**config.mk**
```make
export PLATFORM = ihp-sg13g2
export DESIGN_NAME = seq_shift_add_multiplier_flat
export DESIGN_NICKNAME = d
export VERILOG_FILES = /design/src/rtl/seq_shift_add_multiplier_if.sv /design/src/rtl/seq_shift_add_multiplier.sv /design/src/flat_wrapper.sv
export SDC_FILE = /design/constraint.sdc
export NUM_CORES = 1
export LEC_CHECK = 0
export BUFFER_PORTS_ARGS = -buffer_cell sg13g2_buf_2
export CORE_ASPECT_RATIO = 1.5
export CORE_MARGIN = 20
export CORE_UTILIZATION = 45
export CTS_BUF_LIST = sg13g2_buf_16
export CTS_CLUSTER_DIAMETER = 40
export DETAILED_ROUTE_END_ITERATION = 7
export GPL_ROUTABILITY_DRIVEN = 0
export GPL_TIMING_DRIVEN = 0
export PLACE_DENSITY_LB_ADDON = 0.2
export SLEW_MARGIN = 20
export SYNTH_ARGS = -nofsm -noshare
export SYNTH_HDL_FRONTEND = slang
export SYNTH_SLANG_ARGS = --single-unit
```
**constraint.sdc**
```tcl
create_clock -name clk -period 0.85 [get_ports clk]
set_input_delay 0.1275 -clock clk [delete_from_list [all_inputs] [get_ports clk]]
set_output_delay 0.1275 -clock clk [all_outputs]
set_load 0.1 [all_outputs]
```
**src/rtl/seq_shift_add_multiplier_if.sv**
```systemverilog
// Handshake/data bundle for the sequential shift-add multiplier.
//   start        requester -> multiplier : operation request (sampled in IDLE)
//   signed_mode  requester -> multiplier : 1 = two's-complement operands
//   a, b         requester -> multiplier : multiplicand / multiplier
//   busy         multiplier -> requester : operation in flight
//   done         multiplier -> requester : one-cycle completion pulse
//   product      multiplier -> requester : 2*WIDTH-bit result, held until next done
interface seq_shift_add_multiplier_if #(
  parameter int WIDTH = 4
);
  logic                 start;
  logic                 signed_mode;
  logic [WIDTH-1:0]     a;
  logic [WIDTH-1:0]     b;
  logic                 busy;
  logic                 done;
  logic [2*WIDTH-1:0]   product;

  modport master (
    output start, signed_mode, a, b,
    input  busy, done, product
  );

  modport slave (
    input  start, signed_mode, a, b,
    output busy, done, product
  );
endinterface

```
**src/rtl/seq_shift_add_multiplier.sv**
```systemverilog
// Sequential radix-2 shift-add multiplier, WIDTH x WIDTH -> 2*WIDTH bits.
// One partial-product add per clock; signed operands are handled by
// multiplying magnitudes and negating the result when the signs differ.
// Ports:
//   clk    rising-edge clock
//   rst_n  asynchronous active-low reset (aborts an operation in flight)
//   bus    seq_shift_add_multiplier_if.slave: start/signed_mode/a/b in,
//          busy/done/product out (all outputs come from registers)
//
// state | meaning
// IDLE  | waiting for start; operands latched on the accepting edge
// RUN   | WIDTH add/shift steps, one multiplier bit per edge
// FIN   | apply sign, publish product, pulse done
module seq_shift_add_multiplier #(
  parameter int WIDTH = 4
) (
  input  logic                      clk,
  input  logic                      rst_n,
  seq_shift_add_multiplier_if.slave bus
);

  localparam int CW = (WIDTH > 2) ? $clog2(WIDTH) : 1;

  typedef enum logic [1:0] {
    IDLE = 2'd0,
    RUN  = 2'd1,
    FIN  = 2'd2
  } state_t;

  state_t               state_q, state_d;
  logic [WIDTH-1:0]     mcand_q, mcand_d;
  logic [WIDTH-1:0]     mult_q, mult_d;
  logic [2*WIDTH-1:0]   acc_q, acc_d;
  logic [2*WIDTH-1:0]   product_q, product_d;
  logic [CW-1:0]        cnt_q, cnt_d;
  logic                 neg_q, neg_d;
  logic                 done_q, done_d;

  logic [WIDTH-1:0]     mag_a, mag_b;
  logic [WIDTH:0]       addend, sum;

  // The most negative operand negates to itself, which read as unsigned is
  // exactly its magnitude 2^(WIDTH-1), so no extra bit is needed here.
  always_comb begin
    mag_a = (bus.signed_mode && bus.a[WIDTH-1]) ? -bus.a : bus.a;
    mag_b = (bus.signed_mode && bus.b[WIDTH-1]) ? -bus.b : bus.b;
  end

  // Upper half plus multiplicand with the carry kept; the carry becomes the
  // new MSB once the accumulator shifts right.
  always_comb begin
    addend = mult_q[0] ? {1'b0, mcand_q} : '0;
    sum    = {1'b0, acc_q[2*WIDTH-1:WIDTH]} + addend;
  end

  always_ff @(posedge clk or negedge rst_n) begin
    if (!rst_n) begin
      state_q   <= IDLE;
      mcand_q   <= '0;
      mult_q    <= '0;
      acc_q     <= '0;
      product_q <= '0;
      cnt_q     <= '0;
      neg_q     <= 1'b0;
      done_q    <= 1'b0;
    end else begin
      state_q   <= state_d;
      mcand_q   <= mcand_d;
      mult_q    <= mult_d;
      acc_q     <= acc_d;
      product_q <= product_d;
      cnt_q     <= cnt_d;
      neg_q     <= neg_d;
      done_q    <= done_d;
    end
  end

  always_comb begin
    state_d   = state_q;
    mcand_d   = mcand_q;
    mult_d    = mult_q;
    acc_d     = acc_q;
    product_d = product_q;
    cnt_d     = cnt_q;
    neg_d     = neg_q;
    done_d    = 1'b0;

    unique case (state_q)
      IDLE: begin
        if (bus.start) begin
          mcand_d = mag_a;
          mult_d  = mag_b;
          neg_d   = bus.signed_mode & (bus.a[WIDTH-1] ^ bus.b[WIDTH-1]);
          acc_d   = '0;
          cnt_d   = '0;
          state_d = RUN;
        end
      end

      RUN: begin
        acc_d  = {sum, acc_q[WIDTH-1:1]};
        mult_d = mult_q >> 1;
        cnt_d  = cnt_q + CW'(1);
        if (cnt_q == CW'(WIDTH - 1)) begin
          state_d = FIN;
        end
      end

      FIN: begin
        product_d = neg_q ? -acc_q : acc_q;
        done_d    = 1'b1;
        state_d   = IDLE;
      end

      default: begin
        state_d = IDLE;
      end
    endcase
  end

  assign bus.busy    = (state_q != IDLE);
  assign bus.done    = done_q;
  assign bus.product = product_q;

endmodule

```
**src/flat_wrapper.sv**
```systemverilog
// flat-port wrapper written by rule: the top's interface ports become plain ports
module seq_shift_add_multiplier_flat 
#(
  parameter int WIDTH = 4
)
  (clk, rst_n, bus_start, bus_signed_mode, bus_a, bus_b, bus_busy, bus_done, bus_product);
  seq_shift_add_multiplier_if #(.WIDTH(WIDTH)) bus_i ();
  input  logic clk;
  input  logic rst_n;
  input wire logic [$bits(bus_i.start)-1:0] bus_start;
  input wire logic [$bits(bus_i.signed_mode)-1:0] bus_signed_mode;
  input wire logic [$bits(bus_i.a)-1:0] bus_a;
  input wire logic [$bits(bus_i.b)-1:0] bus_b;
  output wire logic [$bits(bus_i.busy)-1:0] bus_busy;
  output wire logic [$bits(bus_i.done)-1:0] bus_done;
  output wire logic [$bits(bus_i.product)-1:0] bus_product;
  assign bus_i.start = bus_start;
  assign bus_i.signed_mode = bus_signed_mode;
  assign bus_i.a = bus_a;
  assign bus_i.b = bus_b;
  assign bus_busy = bus_i.busy;
  assign bus_done = bus_i.done;
  assign bus_product = bus_i.product;
  seq_shift_add_multiplier #(.WIDTH(WIDTH)) u_core (.clk(clk), .rst_n(rst_n), .bus(bus_i));
endmodule
```
==> results of run 1 <==
==> cells in the mapped netlist (all sizes together) (2+ instances only) <==
cell,instances
nor3,4
nor2b,2
a21o,3
nor2,7
dfrbpq,30
nand4,6
nand3,11
and2,5
buf,7
or2,3
a21oi,5
inv,15
xnor2,8
nand2,25
a22oi,10
mux2,2
xor2,8
o21ai,20
nand2b,3
a221oi,2
==> final cells by class <==
cell class | count | area, sq um
Clock buffer | 9 | 408.2
Sequential cell | 30 | 1488
Clock inverter | 5 | 27.22
Fill cell | 305 | 2166
Buffer | 5 | 74.39
Inverter | 15 | 94.35
Timing Repair Buffer | 60 | 618.7
Multi-Input combinational cell | 125 | 1292
==> metrics by stage <==
stage / cell area (sq um) / hold slack, ns / worst slack, ns / cells
4_1_cts: 3948 / 0.1592 / -0.1075 / 242
2_1_floorplan: 2941 / 0.2242 / -0.05475 / 177
6_report: 4003 / 0.1657 / -0.1392 / 249
5_1_grt: 4003 / 0.1656 / -0.1854 / 249
3_3_place_gp: 3132 / 0.2712 / -0.1382 / 198
3_5_place_dp: 3219 / 0.2754 / -0.4228 / 210
==> state kept, by name, summed over array words and instances (netlist names) <==
name	flops
u_core.bus.done	1
u_core.bus.product	8
u_core.acc_q	8
u_core.mult_q	4
u_core.neg_q	1
u_core.mcand_q	4
u_core.cnt_q	2
u_core.state_q	2
==> power breakdown <==
group / internal [mW] / switching (mW)
Combinational: 1.14 / 1.72
Clock: 1.55 / 0.533
Sequential: 2.72 / 0.282
Total: 5.42 / 2.54
==> worst max-delay path by stage <==
stage / endpoint / slack [ns] / cells after the start
4_1_cts: u_core.acc_q[5] / -0.11 / 6
3_5_place_dp: u_core.acc_q[1] / -0.42 / 8
5_1_grt: u_core.acc_q[5] / -0.19 / 6
3_3_place_gp: u_core.acc_q[5] / -0.14 / 5
6_report: u_core.acc_q[5] / -0.14 / 6
2_1_floorplan: u_core.bus.product[7] / -0.05 / 5
==> cell families (layout without fill, tap and decap cells) <==
| family | Yosys count | in the layout | synth area share [%] |
|---|---|---|---|
| XOR/XNOR | 16 | 16 | 7.981 |
| buffers and inverters | 22 | 94 | 5.861 |
| AND/OR/NAND/NOR | 67 | 67 | 20.02 |
| AO/OA/AOI/OAI | 40 | 40 | 14.39 |
| multiplexers | 2 | 2 | 1.247 |
| flip-flops | 30 | 30 | 50.51 |
==> metal layers <==
| metal | share of wire, % | global-route usage (%) | vias to the layer above |
|---|---|---|---|
| Metal5 | 0 | 0 | - |
| Metal4 | 4.9 | 0.3281 | 0 |
| Metal3 | 38 | 8.274 | 42 |
| Metal2 | 58 | 17.75 | 663 |
| Metal1 | - | - | 776 |
==> repair_timing <==
action                     CTS  global route
setup endpoints to repair   30            35
gates resized for setup     33            10
hold buffers                 0             0
setup buffers               19             9
hold endpoints to repair     0             0
pin swaps                   15            13
==> tightest hold or removal path, cell delays in order <==
cell and delay [ns]:
sg13g2_buf_2 0.08, sg13g2_nand3_1 0.04, sg13g2_nand2_1 0.04
==> impl_table.tex, run 1 <==
\begin{tabular}{lr}
\hline
Metric & Value \\
\hline
\multicolumn{2}{l}{\textbf{Status}} \\
Outcome & complete, but fails checks \\
Failing checks & negative setup slack \\
\multicolumn{2}{l}{\textbf{Setup path}} \\
Critical path origin & u\_core.acc\_q[4] \\
Startpoint class of the critical path & register \\
Required time reported for the critical path endpoint & 0.88 ns \\
Buf/Inv on CP & 1 \\
Slowest stage delay, CP & around 0.18 ns \\
Cell with the biggest individual delay on the critical path & sg13g2\_dfrbpq\_1 \\
Reg-to-reg critical path endpoint & u\_core.acc\_q[5] \\
Crit path max fanout & 3 \\
Crit path arrival time & roughly 1.0 ns \\
CP Class & register to register \\
Largest delay share family, worst path & compound AO/OA/AOI/OAI gates \\
Beginning of the worst register-to-register path & u\_core.acc\_q[4] \\
Ordered cell list for the critical path & buf\_8, nand3\_1, a21o\_1, xnor2\_1, a21o\_1, nand3\_1 \\
Crit path capture type & register \\
Depth of the worst register-to-register path & 6 \\
Worst-case register-to-register setup slack & -0.14 ns \\
\multicolumn{2}{l}{\textbf{Synth}} \\
Number of instances in the synthesized netlist & $\sim$180 \\
Number of warnings issued by yosys & 1 \\
Count of unique library cells instantiated by Yosys & 25 \\
Avg Inst Size Synth & $\sim$16 sq um \\
Cell type contributing the most total cell area after synthesis & sg13g2\_dfrbpq\_1 \\
Share of the synthesized area in the top cell type & $\sim$51\% \\
Synthesized cell area & $\sim$2900 sq um \\
Top FF cell, synth & sg13g2\_dfrbpq\_1 \\
Sequential share of the synthesized area & 50.51\% \\
Synth Net Count & approximately 190 \\
Biggest area contributors in the synthesized netlist & sg13g2\_dfrbpq\_1, sg13g2\_nand2\_1, sg13g2\_o21ai\_1, sg13g2\_xnor2\_1, sg13g2\_xor2\_1 \\
Synthesis-stage register bit count & 30 \\
\multicolumn{2}{l}{\textbf{Pwr}} \\
Static Leak & $\sim$170 nW \\
Power per cell area & around 2000 nW/um\^{}2 \\
VDD IR-drop max & about 14 mV \\
Overall power consumption & between 7 and 8 mW \\
\multicolumn{2}{l}{\textbf{Finish}} \\
Layout cell share with drive strength beyond 1 & about 29\% \\
Final \#Nets & around 260 \\
Most common cell after layout, fill and taps aside & sg13g2\_buf\_2 \\
Commonest non-fill, non-tap cells in the layout & sg13g2\_buf\_2, sg13g2\_buf\_1, sg13g2\_nand2\_1, sg13g2\_o21ai\_1, sg13g2\_dfrbpq\_1 \\
Final Util & between 60\% and 70\% \\
Synthesis-to-finish area growth & 37.53\% \\
Antenna Diode Count & 0 \\
\multicolumn{2}{l}{\textbf{Routing}} \\
Number of nets with antenna violations after routing & 0 \\
Via count & roughly 1500 \\
DRC marker count from the first detailed-route iteration & 87 \\
Average wire per cell in the routed design & approximately 24 microns \\
Metal4 WL post-DR & between 200 and 300 microns \\
Metal2 routed wirelength after detailed routing & roughly 3.5 mm \\
Number of detailed-route iterations in the first pass & 4 \\
Wire length reported by the detailed router & $\sim$6.1 mm \\
Remaining routing DRC violations & 0 \\
Metal3 Wirelength & around 2.3 mm \\
Via density per instance & between 5 and 6 \\
\multicolumn{2}{l}{\textbf{STA}} \\
Worst Clk Skew & 0.004662 ns \\
Sum Neg Setup Slack & -0.6641 ns \\
Worst slew margin relative to its limit & 90.43\% \\
Slew of the pin with the lowest slew margin & 0.2400 ns \\
Count of endpoints failing hold in the final timing report & 0 \\
Pins over their fanout limit & 0 \\
Unrepaired setup endpoints after global routing & true \\
Final critical path time including I/O delays and setup & about 1 ns \\
Fmax & $\sim$1000 MHz \\
Final setup slack of the worst path & -0.1392 ns \\
Period utilization & 116.4\% \\
Max Slew Vio Count & 0 \\
Number of setup violations in the final report & 8 \\
\multicolumn{2}{l}{\textbf{Floorplan}} \\
DIE WIDTH & around 110 microns \\
Boundary Pins & 22 \\
TAP cells & 0 \\
Initial cell density of the core & 47.18\% \\
Height of the die & about 140 microns \\
Floorplan die area & 14630 sq um \\
Number of rows in the core area & 25 \\
Core Region & 6169 sq um \\
\multicolumn{2}{l}{\textbf{Global route}} \\
Vias in the first global route & 1503 \\
Wire length of the first global-routing pass & slightly below 10 mm \\
Maximum number of pins on one net before global-route repair & 9 \\
GRT Resource Usage Total & about 6.3\% \\
Initial antenna violation count & 0 \\
Grt ovf & 0 \\
\multicolumn{2}{l}{\textbf{Min path}} \\
Hold Startpoint & bus\_b[3] \\
Worst hold path endpoint & u\_core.mult\_q[3] \\
Tightest Hold Check Type & primary input to register \\
Hold Path Cell Cnt & 3 \\
\multicolumn{2}{l}{\textbf{Clock tree}} \\
Clock Sinks & 30 \\
Htree depth & 3 \\
Master cell of the clock root buffer & sg13g2\_buf\_16 \\
Clock tree from TritonCTS & done \\
CTS buffer count & 9 \\
Worst-skew pair later-pin latency & around 0.16 ns \\
Register clock-pin slew on the reported worst setup and hold paths & $\sim$0.020 ns \\
Deepest clock path buffer count & 2 \\
\multicolumn{2}{l}{\textbf{Place}} \\
Port buffer count & 21 \\
DPL Wire Length & approximately 4 mm \\
\multicolumn{2}{l}{\textbf{Flow run}} \\
MaxCap Viol Count & 0 \\
\hline
\end{tabular}
No activity file was read; power rests on OpenSTA's default activity.
==> inputs of run 2 (changes only) <==
- ABC_AREA: default -> 1
- CORE_ASPECT_RATIO: 1.5 -> default
- CORE_UTILIZATION: 45 -> 51
==> run 2 against run 1 <==
Compared with the run above: register-to-register slack improved by 0.03 ns; area after synthesis decreased by 4.5%; via count increased by 3.8%; setup slack improved by 0.026 ns; the flow still finishes with violations (negative setup slack); power increased by 1.9%; final area decreased by 2.9%; largest cell class unchanged.
==> impl_table.tex, run 2 <==
\begin{tabular}{lr}
\hline
Metric & Value \\
\hline
\multicolumn{2}{l}{\textbf{Floorplan}} \\
Boundary Pins & 22 (unchanged) \\
Height of the die & 113.8 microns (-18\%) \\
Core Region & 4997 sq um (-19\%) \\
Floorplan die area & 12960 sq um (-11\%) \\
TAP cells & 0 (unchanged) \\
DIE WIDTH & 113.8 microns (+7.7\%) \\
Number of rows in the core area & 18 (-28\%) \\
Initial cell density of the core & 55.63\% (+8.5 points) \\
\multicolumn{2}{l}{\textbf{Synth}} \\
Number of instances in the synthesized netlist & 182 (+2.8\%) \\
Cell type contributing the most total cell area after synthesis & sg13g2\_dfrbpq\_1 \\
Synthesized cell area & 2780 sq um (-4.5\%) \\
Compound-Gate Fraction of Synth Area & 15.08\% (+0.69 points) \\
Post-synthesis mux area share & 0.6528\% (-0.59 points) \\
Number of warnings issued by yosys & 1 (unchanged) \\
Avg Inst Size Synth & 15.27 sq um (-7.1\%) \\
Simple-gate share of the synthesized area & 19.32\% (-0.69 points) \\
Synth Net Count & 194 (+2.6\%) \\
Synthesis-stage register bit count & 30 (unchanged) \\
Count of unique library cells instantiated by Yosys & 21 (-16\%) \\
Cell with the most instances after synthesis & sg13g2\_dfrbpq\_1 \\
Biggest area contributors in the synthesized netlist & sg13g2\_dfrbpq\_1, sg13g2\_o21ai\_1, sg13g2\_a21oi\_1, sg13g2\_inv\_1, sg13g2\_nand2\_1 \\
Top cells by instance count after synthesis & sg13g2\_dfrbpq\_1, sg13g2\_inv\_1, sg13g2\_o21ai\_1, sg13g2\_a21oi\_1, sg13g2\_nand2\_1 \\
Dominant combinational cell family by area after synthesis & simple AND/OR/NAND/NOR gates \\
Parity-gate share of the synthesized area counting xor and xnor cells & 4.700\% (-3.3 points) \\
Share of the synthesized area in the top cell type & 52.87\% (+2.4 points) \\
Top FF cell, synth & sg13g2\_dfrbpq\_1 \\
Sequential share of the synthesized area & 52.87\% (+2.4 points) \\
\multicolumn{2}{l}{\textbf{Clock tree}} \\
Clock Sinks & 30 (unchanged) \\
CTS buffer count & 9 (unchanged) \\
Deepest clock path buffer count & 2 (unchanged) \\
Number of hold-repair buffers added at the cts stage & 0 (unchanged) \\
Htree depth & 3 (unchanged) \\
Register clock-pin slew on the reported worst setup and hold paths & 0.02 ns (about the same) \\
Master cell of the clock root buffer & sg13g2\_buf\_16 \\
Worst-skew pair later-pin latency & 0.16 ns (about the same) \\
Clock tree from TritonCTS & done \\
\multicolumn{2}{l}{\textbf{Pwr}} \\
VDD IR-drop max & 7.485 mV (-47\%) \\
Power per cell area & 2085 nW/um\^{}2 (+4.9\%) \\
Static Leak & 103.6 nW (-39\%) \\
Overall power consumption & 8.109 mW (+1.9\%) \\
\multicolumn{2}{l}{\textbf{Finish}} \\
Layout cell share with drive strength beyond 1 & 31.50\% (+3.0 points) \\
Final Util & 77.81\% (+13 points) \\
Antenna Diode Count & 0 (unchanged) \\
Non-filler instance count after layout & 254 (+2.0\%) \\
Commonest non-fill, non-tap cells in the layout & sg13g2\_buf\_2, sg13g2\_buf\_1, sg13g2\_o21ai\_1, sg13g2\_dfrbpq\_1, sg13g2\_inv\_1 \\
Final-layout fill cell count & 213 (-30\%) \\
Final design area excluding fillers & 3888 sq um (-2.9\%) \\
Final \#Nets & 266 (+3.1\%) \\
Synthesis-to-finish area growth & 39.88\% \\
\multicolumn{2}{l}{\textbf{Setup path}} \\
Beginning of the worst register-to-register path & u\_core.acc\_q[1] \\
Depth of the worst register-to-register path & 8 (+2) \\
Crit path max fanout & 3 (unchanged) \\
Startpoint class of the critical path & register \\
Worst-case register-to-register setup slack & -0.11 ns (+0.03 ns) \\
Buf/Inv on CP & 0 (-1) \\
Reg-to-reg critical path endpoint & u\_core.bus.product[7] \\
Ordered cell list for the critical path & nor2\_2, nand3\_1, nor2b\_2, nand3\_1, nand2\_1, nand2\_1, nand3\_1, nand2\_1 \\
CP Class & register to register \\
Cell with the biggest individual delay on the critical path & sg13g2\_dfrbpq\_2 \\
Required time reported for the critical path endpoint & 0.88 ns (about the same) \\
Slowest stage delay, CP & 0.18 ns (about the same) \\
Crit path arrival time & 0.99 ns (-0.03 ns) \\
Largest delay share family, worst path & simple AND/OR/NAND/NOR gates \\
Crit path capture type & register \\
\multicolumn{2}{l}{\textbf{Routing}} \\
Average wire per cell in the routed design & 24.40 microns (about the same) \\
Wire length reported by the detailed router & 6.198 mm (+2.0\%) \\
Via density per instance & 6.055 (+1.8\%) \\
Metal3 Wirelength & 2.422 mm (+6.2\%) \\
Number of detailed-route iterations in the first pass & 4 (unchanged) \\
Remaining routing DRC violations & 0 (unchanged) \\
DRC marker count from the first detailed-route iteration & 188 (+120\%) \\
Number of nets with antenna violations after routing & 0 (unchanged) \\
Metal4 WL post-DR & 577 microns (+95\%) \\
Via count & 1538 (+3.8\%) \\
Metal2 routed wirelength after detailed routing & 3.194 mm (-8.8\%) \\
\multicolumn{2}{l}{\textbf{Place}} \\
Port buffer count & 21 (unchanged) \\
Placed cell areas & 3043 sq um (-5.5\%) \\
DPL Wire Length & 3.642 mm (-9.0\%) \\
Placed cell count & 213 (+1.4\%) \\
\multicolumn{2}{l}{\textbf{STA}} \\
Final setup slack of the worst path & -0.1127 ns (+0.02649 ns) \\
Pins over their fanout limit & 0 (unchanged) \\
Fmax & 1039 MHz (+2.8\%) \\
Period utilization & 113.3\% (-3.1 points) \\
Worst slew margin relative to its limit & 90.98\% (+0.55 points) \\
Max Slew Vio Count & 0 (unchanged) \\
Count of endpoints failing hold in the final timing report & 0 (unchanged) \\
Worst Clk Skew & 0.002585 ns (-0.002077 ns) \\
Final critical path time including I/O delays and setup & 0.9627 ns (-0.02649 ns) \\
Sum Neg Setup Slack & -0.4931 ns (+0.1710 ns) \\
Number of setup violations in the final report & 7 (-1) \\
Slew of the pin with the lowest slew margin & 0.2263 ns (-0.01368 ns) \\
Unrepaired setup endpoints after global routing & true \\
\multicolumn{2}{l}{\textbf{Global route}} \\
Busiest layer in global routing & Metal2 \\
GR Layer Usage Metal4 & 0\% (-0.33 points) \\
Metal2 Track Usage GR & 17.42\% (-0.33 points) \\
GRT Resource Usage Total & 6.165\% (-0.14 points) \\
Maximum number of pins on one net before global-route repair & 9 (unchanged) \\
Vias in the first global route & 1331 (-11\%) \\
Grt ovf & 0 (unchanged) \\
Wire length of the first global-routing pass & 8.488 mm (-13\%) \\
Initial antenna violation count & 0 (unchanged) \\
Grt Metal3 use & 8.409\% (+0.14 points) \\
\multicolumn{2}{l}{\textbf{Min path}} \\
Worst hold path endpoint & u\_core.mcand\_q[3] \\
Hold Startpoint & bus\_a[3] \\
Tightest Hold Check Type & primary input to register \\
Hold Path Cell Cnt & 3 (unchanged) \\
\multicolumn{2}{l}{\textbf{Flow run}} \\
MaxCap Viol Count & 0 (unchanged) \\
\multicolumn{2}{l}{\textbf{Status}} \\
Failing checks & negative setup slack \\
Outcome & complete, but fails checks \\
\hline
\end{tabular}
run 2: area by class of cell:
| type | count | area [sq um] | area share (%) |
|---|---|---|---|
| Buffer | 4 | 65.32 | 1.680 |
| Clock buffer | 9 | 408.2 | 10.50 |
| Clock inverter | 2 | 10.89 | 0.2800 |
| Inverter | 26 | 163.3 | 4.200 |
| Multi-Input combinational cell | 121 | 1158 | 29.77 |
| Sequential cell | 30 | 1482 | 38.12 |
| Timing Repair Buffer | 62 | 600.6 | 15.45 |
run 2: worst min-delay path, cell delays in order:
cell            delay [ns]
sg13g2_buf_2          0.07
sg13g2_nand3_1        0.04
sg13g2_o21ai_1        0.04
run 2: power by group:
group | internal (mW) | switching, mW | total, mW
Combinational | 1.13 | 1.90 | 3.02
Clock | 1.54 | 0.527 | 2.07
Sequential | 2.74 | 0.281 | 3.02
Total | 5.40 | 2.70 | 8.11
run 2: repair_timing:
action,CTS,global route
gates resized for setup,33,21
setup buffers,19,16
setup endpoints to repair,26,23
pin swaps,11,9
hold endpoints to repair,0,0
run 2: kinds of logic after synthesis:
kind of cell / Yosys count
AO/OA/AOI/OAI: 46
buffers and inverters: 31
AND/OR/NAND/NOR: 65
multiplexers: 1
flip-flops: 30
XOR/XNOR: 9
run 2: routing by layer:
metal   up-vias  share of wire (%)
Metal2      700                 52
Metal5        -              0.065
Metal4        2                9.3
Metal3       75                 39
Metal1      761                  -
run 2: how the worst max path moves through the flow:
| stage | startpoint | end | slack, ns | cells past startpoint |
|---|---|---|---|---|
| final | u_core.acc_q[1] | u_core.bus.product[7] | -0.11 | 8 |
| after global routing | u_core.acc_q[1] | u_core.bus.product[7] | -0.18 | 8 |
| after CTS | u_core.mult_q[0] | u_core.acc_q[7] | -0.1 | 9 |
| after detailed placement | u_core.mult_q[0] | u_core.acc_q[7] | -0.36 | 10 |
| after global placement | u_core.acc_q[1] | u_core.bus.product[7] | -0.13 | 7 |
| after floorplan | u_core.mult_q[0] | u_core.acc_q[7] | -0.05 | 9 |
run 2: per-stage QoR:
stage	hold WS (ns)	worst slack [ns]
global placement	0.2737	-0.1267
floorplan	0.2245	-0.05367
global route	0.1622	-0.1790
CTS	0.1484	-0.09765
finish	0.1575	-0.1127
detailed placement	0.2930	-0.3597
==> inputs of run 3 (changes only) <==
- HOLD_SLACK_MARGIN: default -> 0.08
- REMOVE_ABC_BUFFERS: default -> 1
==> run 3 against run 2 <==
Compared with the run above: the flow still finishes with violations (negative setup slack); global-route usage up 0.73 points; clock power about the same; utilization up 3.3 points; sequential power hardly changed; clock skew grew 0.0016 ns; maximum frequency shrank 2.8%; die area unchanged; clock-buffer cell count unchanged; final area grew 4.2%; combinational power increased by 12%; final cell count is 2.0% higher.
==> impl_table.tex, run 3 (synthesized netlist as in run 2, its figures left out) <==
\begin{tabular}{lr}
\hline
Metric & Value \\
\hline
\multicolumn{2}{l}{\textbf{Status}} \\
Outcome & complete, but fails checks \\
Failing checks & negative setup slack \\
\multicolumn{2}{l}{\textbf{Clock tree}} \\
Master cell of the clock root buffer & sg13g2\_buf\_16 \\
Worst-skew pair later-pin latency & 0.16 ns (about the same) \\
Deepest clock path buffer count & 2 (unchanged) \\
Number of hold-repair buffers added at the cts stage & 0 (unchanged) \\
Register clock-pin slew on the reported worst setup and hold paths & 0.02 ns (about the same) \\
Htree depth & 3 (unchanged) \\
Clock Sinks & 30 (unchanged) \\
Clock tree from TritonCTS & done \\
CTS buffer count & 9 (unchanged) \\
\multicolumn{2}{l}{\textbf{STA}} \\
Sum Neg Setup Slack & -0.8580 ns (-0.3649 ns) \\
Period utilization & 116.5\% (+3.2 points) \\
Count of endpoints failing hold in the final timing report & 0 (unchanged) \\
Final critical path time including I/O delays and setup & 0.9903 ns (+0.02760 ns) \\
Unrepaired setup endpoints after global routing & true \\
Final setup slack of the worst path & -0.1403 ns (-0.02760 ns) \\
Worst slew margin relative to its limit & 89.94\% (-1.0 points) \\
Pins over their fanout limit & 0 (unchanged) \\
Max Slew Vio Count & 0 (unchanged) \\
Number of setup violations in the final report & 11 (+4) \\
Slew of the pin with the lowest slew margin & 0.2523 ns (+0.02601 ns) \\
Fmax & 1010 MHz (-2.8\%) \\
Worst Clk Skew & 0.004203 ns (+0.001617 ns) \\
\multicolumn{2}{l}{\textbf{Pwr}} \\
NetSw & 2.878 mW (+6.4\%) \\
Overall power consumption & 8.463 mW (+4.4\%) \\
Sequential share of power & 35.8\% (-1.4 points) \\
Comb power frac & 39.8\% (+2.5 points) \\
Proportion of power drawn by the clock network & 24.4\% (-1.1 points) \\
Static Leak & 102.2 nW (-1.3\%) \\
VDD IR-drop max & 16.33 mV (+120\%) \\
Power per cell area & 2088 nW/um\^{}2 (+0.12\%) \\
Internal cell power & 5.585 mW (+3.3\%) \\
Switching part of the total & 34.01\% (+0.66 points) \\
\multicolumn{2}{l}{\textbf{Routing}} \\
Number of nets with antenna violations after routing & 0 (unchanged) \\
Average wire per cell in the routed design & 27.46 microns (+13\%) \\
Remaining routing DRC violations & 0 (unchanged) \\
Number of detailed-route iterations in the first pass & 4 (unchanged) \\
Via density per instance & 6.317 (+4.3\%) \\
Wire length reported by the detailed router & 7.112 mm (+15\%) \\
Via count & 1636 (+6.4\%) \\
DRC marker count from the first detailed-route iteration & 188 (unchanged) \\
\multicolumn{2}{l}{\textbf{Setup path}} \\
Required time reported for the critical path endpoint & 0.89 ns (about the same) \\
Crit path max fanout & 3 (unchanged) \\
Crit path capture type & register \\
Cell with the biggest individual delay on the critical path & sg13g2\_dfrbpq\_2 \\
CP Class & register to register \\
Startpoint class of the critical path & register \\
Slowest stage delay, CP & 0.20 ns (+0.02 ns) \\
Ordered cell list for the critical path & inv\_2, nand3\_1, nor2b\_1, buf\_1, buf\_2, a21oi\_2, xnor2\_1, a21oi\_1 \\
Worst-case register-to-register setup slack & -0.14 ns (-0.03 ns) \\
Crit path arrival time & 1.03 ns (+0.04 ns) \\
\multicolumn{2}{l}{\textbf{Floorplan}} \\
Initial cell density of the core & 55.63\% (unchanged) \\
DIE WIDTH & 113.8 microns (unchanged) \\
Boundary Pins & 22 (unchanged) \\
Core Region & 4997 sq um (unchanged) \\
Number of rows in the core area & 18 (unchanged) \\
Height of the die & 113.8 microns (unchanged) \\
TAP cells & 0 (unchanged) \\
Floorplan die area & 12960 sq um (unchanged) \\
\multicolumn{2}{l}{\textbf{Finish}} \\
Sequential standard cell area & 1484 sq um (+0.12\%) \\
Antenna Diode Count & 0 (unchanged) \\
Commonest non-fill, non-tap cells in the layout & sg13g2\_buf\_1, sg13g2\_o21ai\_1, sg13g2\_buf\_2, sg13g2\_dfrbpq\_1, sg13g2\_inv\_1 \\
Final design area excluding fillers & 4053 sq um (+4.2\%) \\
Combined area of the multi-input logic cells & 1188 sq um (+2.7\%) \\
Final \#Nets & 271 (+1.9\%) \\
Final-layout fill cell count & 183 (-14\%) \\
Most common cell after layout, fill and taps aside & sg13g2\_buf\_1 \\
Layout cell share with drive strength beyond 1 & 34.36\% (+2.9 points) \\
Synthesis-to-finish area growth & 45.82\% \\
\multicolumn{2}{l}{\textbf{Global route}} \\
Maximum number of pins on one net before global-route repair & 9 (unchanged) \\
Vias in the first global route & 1475 (+11\%) \\
Initial antenna violation count & 0 (unchanged) \\
GRT Resource Usage Total & 6.900\% (+0.73 points) \\
Grt ovf & 0 (unchanged) \\
Wire length of the first global-routing pass & 9.388 mm (+11\%) \\
\multicolumn{2}{l}{\textbf{Place}} \\
DPL Wire Length & 3.624 mm (-0.48\%) \\
Port buffer count & 21 (unchanged) \\
Placed cell areas & 3008 sq um (-1.1\%) \\
Post-place setup slack & -0.6313 ns (-0.2716 ns) \\
\multicolumn{2}{l}{\textbf{Flow run}} \\
MaxCap Viol Count & 0 (unchanged) \\
\multicolumn{2}{l}{\textbf{Min path}} \\
Tightest Hold Check Type & primary input to register \\
\hline
\end{tabular}
[run 3: timing repair]
action                     in CTS  in global routing
setup buffers                  27                 17
pin swaps                      12                 13
cloned                          0                  0
setup endpoints to repair      28                 25
resized for setup              40                 32
[run 3: area by class of cell]
class	instances	share of cell area, %
clock buffer	9	10.07
multi-input combinational	121	29.32
clock inverter	2	0.2686
inverter	26	4.521
sequential	30	36.62
timing repair buffer	71	19.20
[run 3: through the flow]
step	util, %	hold slack [ns]	cells
2_1_floorplan	-	0.2245	177
3_3_place_gp	58.17	0.2721	198
3_5_place_dp	60.20	0.2756	212
4_1_cts	75.78	0.1555	249
5_1_grt	81.12	0.1593	259
6_report	81.12	0.1618	259
[run 3: final timing paths]
check                      depth (start not counted)                  start                     to
max                                                8        u_core.acc_q[2]  u_core.bus.product[6]
min                                                3               bus_b[3]       u_core.mult_q[3]
max reg2reg                                        8        u_core.acc_q[2]  u_core.bus.product[6]
min reg2reg                                        2  u_core.bus.product[4]  u_core.bus.product[4]
max in group asynchronous                          4                  rst_n  u_core.bus.product[0]
min in group asynchronous                          2                  rst_n  u_core.bus.product[5]
[run 3: power by group through the flow]
stage	sequential, mW	clock, mW	combinational (mW)
6_report	3.03	2.06	3.37
5_1_grt	3.07	2.13	3.61
4_1_cts	2.96	2.06	2.75
3_5_place_dp	2.94	0	2.14
3_3_place_gp	2.94	0	1.99
2_1_floorplan	3.51	0	1.01
[run 3: worst max-delay path, delay by kind of cell (launching register included)]
kind	cells	cell delay [ns]
AOI/OAI and AO/OA	2	0.13
buffers and inverters	3	0.24
xor gates and xnor gates	1	0.10
and+or+nand+nor	2	0.22
DFF	1	0.20
[run 3: metal layers]
layer / vias to the layer above / track usage (%) / wire [microns]
Metal5: - / 0 / 3
Metal4: 2 / 0.3030 / 861
Metal3: 115 / 8.894 / 2520
Metal2: 744 / 19.89 / 3727
Metal1: 775 / - / -
